## src/rtl/signed_mul_seq_ctrl.sv

```systemverilog
// Sequential Baugh-Wooley signed NxN multiplier: one partial-product row per cycle into a
// carry-save pair, then one ripple add; valid/ready on both sides, N+1 cycles accept-to-valid.
module signed_mul_seq_ctrl #(
  parameter int N = 3
) (
  input  logic           clk,
  input  logic           rst_n,
  input  logic           start,
  output logic           in_ready,
  input  logic [N-1:0]   a,
  input  logic [N-1:0]   b,
  input  logic           flush,
  output logic           busy,
  output logic           out_valid,
  input  logic           out_ready,
  output logic [2*N-1:0] product
);

  localparam int W  = 2 * N;
  localparam int RW = (N > 2) ? $clog2(N) : 1;
  localparam logic [W-1:0] BW_CONST = (W'(1) << N) | (W'(1) << (W - 1));

  typedef enum logic [1:0] {IDLE, ROW, FINAL, DONE} state_t;

  state_t        state, state_nxt;
  logic [RW-1:0] row;
  logic [N-1:0]  op_a, op_b;
  logic [W-1:0]  sum_r, carry_r;
  logic [N-1:0]  pp_row;
  logic [W-1:0]  pp_vec, sum_nxt, carry_nxt, final_sum;
  logic          accept, last_row;

  assign accept    = (state == IDLE) && start && !flush;
  assign last_row  = (row == RW'(N - 1));
  assign in_ready  = (state == IDLE);
  assign busy      = (state == ROW) || (state == FINAL);
  assign out_valid = (state == DONE);

  always_ff @(posedge clk or negedge rst_n) begin
    if (!rst_n) state <= IDLE;
    else        state <= state_nxt;
  end

  always_comb begin
    state_nxt = state;
    case (state)
      IDLE:    if (accept) state_nxt = ROW;
      ROW:     if (flush) state_nxt = IDLE;
               else if (last_row) state_nxt = FINAL;
      FINAL:   state_nxt = flush ? IDLE : DONE;
      DONE:    if (flush || out_ready) state_nxt = IDLE;
      default: state_nxt = IDLE;
    endcase
  end

  // Edge cells (exactly one index at N-1) carry the inverted partial product.
  always_comb begin
    pp_row = '0;
    for (int j = 0; j < N; j++) begin
      pp_row[j] = (op_a[j] & op_b[row]) ^ ((j == N - 1) != last_row);
    end
    pp_vec    = W'(pp_row) << row;
    sum_nxt   = sum_r ^ carry_r ^ pp_vec;
    carry_nxt = ((sum_r & carry_r) | (sum_r & pp_vec) | (carry_r & pp_vec)) << 1;
    final_sum = sum_r + carry_r + BW_CONST;
  end

  always_ff @(posedge clk or negedge rst_n) begin
    if (!rst_n) begin
      row     <= '0;
      op_a    <= '0;
      op_b    <= '0;
      sum_r   <= '0;
      carry_r <= '0;
      product <= '0;
    end else begin
      case (state)
        IDLE: if (accept) begin
          op_a    <= a;
          op_b    <= b;
          sum_r   <= '0;
          carry_r <= '0;
          row     <= '0;
        end
        ROW: if (!flush) begin
          sum_r   <= sum_nxt;
          carry_r <= carry_nxt;
          row     <= row + RW'(1);
        end
        FINAL: if (!flush) product <= final_sum;
        default: ;
      endcase
    end
  end

endmodule

```

## config.mk

```make
export PLATFORM = ihp-sg13g2
export DESIGN_NAME = signed_mul_seq_ctrl
export DESIGN_NICKNAME = d
export VERILOG_FILES = /design/src/rtl/signed_mul_seq_ctrl.sv
export SDC_FILE = /design/constraint.sdc
export NUM_CORES = 1
export LEC_CHECK = 0
export BUFFER_PORTS_ARGS = -buffer_cell sg13g2_buf_4
export CORE_UTILIZATION = 40
export DETAILED_ROUTE_END_ITERATION = 16
export PLACE_DENSITY_LB_ADDON = 0.15
export SYNTH_ARGS = -nofsm -noshare
export SYNTH_HDL_FRONTEND = slang
export SYNTH_SLANG_ARGS = --single-unit
export TNS_END_PERCENT = 50
```

## constraint.sdc

```tcl
create_clock -name clk -period 1.3 [get_ports clk]
set_clock_uncertainty 0.1 [all_clocks]
set_input_delay 0.325 -clock clk [delete_from_list [all_inputs] [get_ports clk]]
set_output_delay 0.325 -clock clk [all_outputs]
set_load 0.05 [all_outputs]
```

==> metrics, run 1 <==
dpl cells 187; initial core utilization 41.88%; Yosys warnings 1; Mapped Area 2729 sq um; most frequent cell after synthesis dfrbpq_1; worst-path fanout max 6; number of I/O pins 20; cell taking the most area after synthesis dfrbpq_1; Ant. Diodes 0; Tcrit/Tclk final between 90% and 100%; Crit. End Element output port; total routed wirelength 4502 microns; Internal 1.884 mW; TNS Setup 0 ns; RSZ-0062 raised after global routing no; total die area 13830 sq um; H-Tree Level Count 2; CTS root buf buf_4; GR Overflow Total 0; power consumption 2.589 mW; Synth top area share 48.48%; Rows 21; CTS tree done; dpl hpwl 3522 microns; Logic pwr share approximately 28%; mean area per synthesized cell roughly 17 sq um; max-fanout violation count 0; outcome complete, no violations; die extent in x between 100 and 150 microns; r2r startpoint row[0]$_DFFE_PN0P_; # DRC 0; vias in the first global route 1209; Global Route Usage Sum 4.845%; initial antenna violation count 0; Syn Inst Count roughly 160; Tapcells 0; post-CTS sizing 0; worst skew pair latency 0.20 ns; Hold Crit Class in2reg; CP Data Required Time 0.88 ns; first-pass GRT wire length 7344 microns; switching part of the total 27.24%; Hold Crit Start flush; Avg Vias per Cell 6.104; nets 205; number of I/O port buffers 19; top post-synthesis cells by count 27 x dfrbpq_1, 17 x nand2_1, 17 x o21ai_1; post-route insts no fill just under 200; Yosys reg bits 27; Num CTS Buffers 5; hold buffers post-CTS 0; max-cap violations 0; largest net degree at the start of global routing 9; area growth from synthesis to layout 13.70%; Core Util, Final 47.62%; slew margin rel. between 80% and 90%; setup repair bufs after CTS 0; Max Buffers Root-to-Sink 2; Pwr Density 834.5 nW/um^2; critical path class reg2out; Vias 1178; P_sw a little over 0.7 mW; Area contributors post-synth dfrbpq_1 48%, mux2_1 6.0%, o21ai_1 5.7%, xnor2_1 4.8%, nand2_1 4.5%; post-route ant nets 0; Seq pwr share 59.6%; Detailed Route Iter0 Violations 126; Worst-path clk slew 0.05 ns; Worst Max-Slew Pin Slew approximately 0.27 ns; Final Hold Fails 0; leakage power 225.7 nW; die height ~120 microns; CP startpoint kind flop; post-synthesis sequential area ratio 48.48%; prevailing post-synth register cell dfrbpq_1; Avg WL per Cell 23.33 microns; Peak supply drop 0.004187 V; # setup viols final 0; FMAX just over 800 MHz; syn_nets 169; fill cell count 409; GPL Wtd Cong 0.4794; crit path DAT 0.81 ns; post-layout min period 1.236 ns; drt pass-1 iters 4; Netlist cell types 28; Worst Setup SP state[1]$_DFFE_PN0P_; final max-slew violation count 0; power share of the clock group 12.2%; layout cell share with drive strength beyond 1 between 15 and 20%; clock sinks 27; core area roughly 6500 sq um
-- cell families after synthesis --
group           synth area share, %
simple gates                  20.81
compound gates                12.56
flops                         48.48
xor+xnor                      7.980
mux                           5.985
buf+inv                       4.189
-- registers in the layout, indices dropped and copies added, names as in the netlist --
name,flops
product,6
op_a,3
row,2
carry_r,5
op_b,3
state,2
sum_r,6
-- critical path, stage by stage, from the launching register on --
cell	delay, ns
dfrbpq_1	0.24
buf_1	0.13
and2_1	0.11
buf_4	0.13
-- cell usage in the layout, fill, tap and decap left out --
master	synthesis	routed
nor3_1	3	3
nor2b_2	3	3
or2_1	1	1
xor2_1	6	6
mux2_1	9	9
dfrbpq_1	27	27
nand3_1	5	5
xnor2_1	9	9
nand3b_1	4	4
nand2b_2	1	1
nor4_1	1	1
a21o_1	4	4
a21oi_1	4	4
nor2_1	13	13
and2_1	7	7
buf_2	0	2
o21ai_1	17	17
nor2_2	1	1
nand4_1	2	2
buf_1	1	13
nand2_1	17	17
a22oi_1	8	8
a21oi_2	1	1
and3_1	1	1
inv_1	4	5
buf_4	1	24
nor2b_1	3	3
nand2b_1	2	2
-- final timing paths --
| path | depth (start not counted) | slack [ns] | endpoint |
|---|---|---|---|
| worst min-delay path | 2 | 0.18 | state[1]$_DFFE_PN0P_ |
| max in group asynchronous | 2 | 0.58 | product[3]$_DFFE_PN0P_ |
| worst max register to register | 5 | 0.16 | sum_r[3]$_DFFE_PN0P_ |
| min in group asynchronous | 1 | 0.23 | row[0]$_DFFE_PN0P_ |
| worst min register to register | 2 | 0.19 | product[4]$_DFFE_PN0P_ |
| worst max-delay path | 3 | 0.06 | out_valid |
-- through the flow --
step                instance area, sq um  worst slack (ns)  hold slack, ns
floorplan                           2729            0.2512          0.1873
global placement                    3025            0.1061          0.1751
detailed placement                  3025           0.07571          0.1788
CTS                                 3103           0.06536          0.1763
global route                        3103           0.01555          0.1718
finish                              3103           0.06376          0.1829
-- power groups by stage --
stage | combinational (mW) | clock, mW | sequential (mW)
floorplan | 0.448 | 0 | 1.63
global placement | 0.723 | 0 | 1.55
detailed placement | 0.733 | 0 | 1.56
CTS | 0.736 | 0.330 | 1.55
global route | 0.799 | 0.360 | 1.57
finish | 0.729 | 0.316 | 1.54
-- final cells by class --
class                   count  area (sq um)  share of cell area [%]
multi-input cells         122          1292                   41.64
repair buffers             34         388.3                   12.51
clock buffers               5         72.58                   2.339
clock inverters             1         5.443                  0.1754
inverters                   4         21.77                  0.7018
flip-flops and latches     27          1323                   42.63
-- layer usage --
metal | up-vias | track usage (%) | wire length [microns]
Metal5 | - | 0 | 0
Metal4 | 0 | 0 | 90
Metal3 | 17 | 7.768 | 1993
Metal2 | 522 | 12.16 | 2418
Metal1 | 639 | - | -
Note: power is estimated with default switching activity, not from simulation.
==> inputs of run 2 (changes only) <==
ABC_AREA = 1   (was unset)
==> run 2 against run 1 <==
  * Utilization up 1.4 points
  * Fmax down 0.54%
  * Sequential cell count unchanged
  * Clock power up 2%
  * Area after synthesis up 0.27%
  * Sequential power up 14%
  * Via count up 5.5%
  * Die area up 0.19%
  * Worst setup slack worse by 0.0067 ns
  * Register-to-register slack worse by 0.08 ns
  * Critical endpoint is now busy
  * Largest cell class unchanged
  * Largest power group unchanged
  * Highest routed layer unchanged
==> metrics, run 2 <==
Num CTS Buffers 5; CP Data Required Time around 0.88 ns; syn_nets 189; Syn Inst Count 178; final max-slew violation count 0; total die area 13850 sq um; Internal 2.343 mW; CP startpoint kind flop; Hold WS just over 0.2 ns; # setup viols final 0; FF-to-FF setup slack 0.08 ns; total routed wirelength about 4800 microns; initial antenna violation count 0; GR Overflow Total 0; Hold Crit Class reg2reg; FMAX a little over 800 MHz; Rows 21; worst skew pair latency 0.20 ns; H-Tree Level Count 2; Worst Max-Slew Pin Slew just over 0.2 ns; Pwr Density approximately 1100 nW/um^2; Hold Crit Start product[5]$_DFFE_PN0P_; Global Route Usage Sum 5.069%; leakage power roughly 220 nW; top post-synthesis cells by count 39 x nand2_1, 27 x dfrbpq_1, 16 x inv_1; initial core utilization about two fifths; GPL Wtd Cong 0.5132; outcome complete, no violations; Regs by FF count product: 6 flops, sum_r: 6 flops, carry_r: 5 flops; prevailing post-synth register cell dfrbpq_1; Final Hold Fails 0; switching part of the total 34.67%; Crit. End Element output port; slew margin rel. 91.75%; drt pass-1 iters 4; most frequent cell after synthesis nand2_1; Max Buffers Root-to-Sink 2; post-layout min period 1.243 ns; Synth top area share 48.34%; Seq pwr share 48.8%; Peak supply drop 0.01080 V; max-cap violations 0; largest net degree at the start of global routing 9; cell taking the most area after synthesis dfrbpq_1; area growth from synthesis to layout 16.71%; Avg Vias per Cell 5.676; Mapped Area 2736 sq um; die extent in x 117.7 microns; power share of the clock group 9.0%; Area contributors post-synth dfrbpq_1 48%, nand2_1 10%, mux2_1 4.6%, o21ai_1 4.6%, nand3_1 4.3%; first-pass GRT wire length 7869 microns; FF/Latch Area 1326 sq um; Tapcells 0; power consumption 3.587 mW; Logic pwr share between 40% and 50%; CTS root buf buf_4; fill cell count 392; Avg WL per Cell 22.02 microns; number of I/O pins 20; Tcrit/Tclk final a little over nine tenths; Detailed Route Iter0 Violations 83; RSZ-0062 raised after global routing no; P_sw 1.244 mW; Yosys reg bits 27; max-fanout violation count 0; critical path class reg2out; TNS Setup 0 ns; die height 117.7 microns; clock sinks 27; Worst-path clk slew 0.05 ns; core area 6516 sq um; post-route ant nets 0; Netlist cell types 23; layout cell share with drive strength beyond 1 21.46%; commonest cells after routing, fill and taps aside 39 x nand2_1, 25 x dfrbpq_1, 24 x buf_4; Ant. Diodes 0; vias in the first global route 1300; mean area per synthesized cell 15.37 sq um; r2r startpoint row[0]$_DFFE_PN0P_; Yosys warnings 1; Multi-input gate area between 1000 and 1500 sq um; number of I/O port buffers 19; CTS tree done; most common cell after layout, fill and taps aside nand2_1; crit path DAT between 0.8 and 0.9 ns; post-synthesis sequential area ratio 48.34%; Worst Setup SP state[0]$_DFFE_PN0P_; nets roughly 230; worst-path fanout max 5; Vias between 1000 and 1500; # DRC 0; dpl hpwl 3822 microns
==> run 2: cell families (layout without fill, tap and decap cells) <==
group | after synthesis | after routing | share of synthesized area [%]
compound gates | 25 | 25 | 8.951
flops | 27 | 27 | 48.34
xor+xnor | 10 | 10 | 5.305
simple gates | 86 | 86 | 26.59
mux | 7 | 7 | 4.642
buf+inv | 23 | 64 | 6.167
==> run 2: power by group through the flow <==
stage | combinational [mW] | sequential (mW) | clock, mW
2_1_floorplan | 0.951 | 1.87 | 0
3_3_place_gp | 1.42 | 1.75 | 0
3_5_place_dp | 1.45 | 1.77 | 0
4_1_cts | 1.49 | 1.75 | 0.337
5_1_grt | 1.66 | 1.79 | 0.364
6_report | 1.51 | 1.75 | 0.322
==> run 2: stage by stage <==
step | cell area (sq um) | utilization (%) | std cells | setup slack, ns
floorplan | 2736 | - | 178 | 0.09996
global placement | 3065 | 47.03 | 207 | 0.08506
detailed placement | 3065 | 47.03 | 207 | 0.004476
CTS | 3164 | 48.57 | 216 | 0.04684
global route | 3193 | 49.01 | 219 | 0.0004253
finish | 3193 | 49.01 | 219 | 0.05710
==> run 2: worst paths after layout <==
check	end	depth (start not counted)
max in group asynchronous	product[3]$_DFFE_PN0P_	2
hold / removal	product[5]$_DFFE_PN0P_	2
setup reg to reg	sum_r[1]$_DFFE_PN0P_	8
setup / recovery	busy	3
hold reg to reg	product[5]$_DFFE_PN0P_	2
min in group asynchronous	sum_r[2]$_DFFE_PN0P_	1
==> run 2: what timing repair did <==
item                       CTS  global route
gates resized for setup      0             3
setup endpoints to repair    1             9
setup buffers                3             3
pin swaps                    0             2
hold buffers                 0             0
==> run 2: critical path: stages (launching register included) <==
cell      delay [ns]
dfrbpq_1        0.19
buf_1           0.15
xor2_1          0.14
buf_4           0.15
==> run 2: final cells by class <==
type	count	area share, %
sequential	27	41.53
multi-input combinational	128	39.09
timing repair buffer	37	12.84
inverter	21	4.091
clock buffer	5	2.273
clock inverter	1	0.1705
==> run 2: per-layer routing <==
| metal | wire length, microns | part of all wire, % | global-route usage [%] | vias to the layer above |
|---|---|---|---|---|
| Metal4 | 101 | 2.1 | 0.1372 | 0 |
| Metal5 | 0 | 0 | 0 | - |
| Metal3 | 2012 | 42 | 7.481 | 18 |
| Metal2 | 2709 | 56 | 13.45 | 541 |
| Metal1 | - | - | - | 684 |
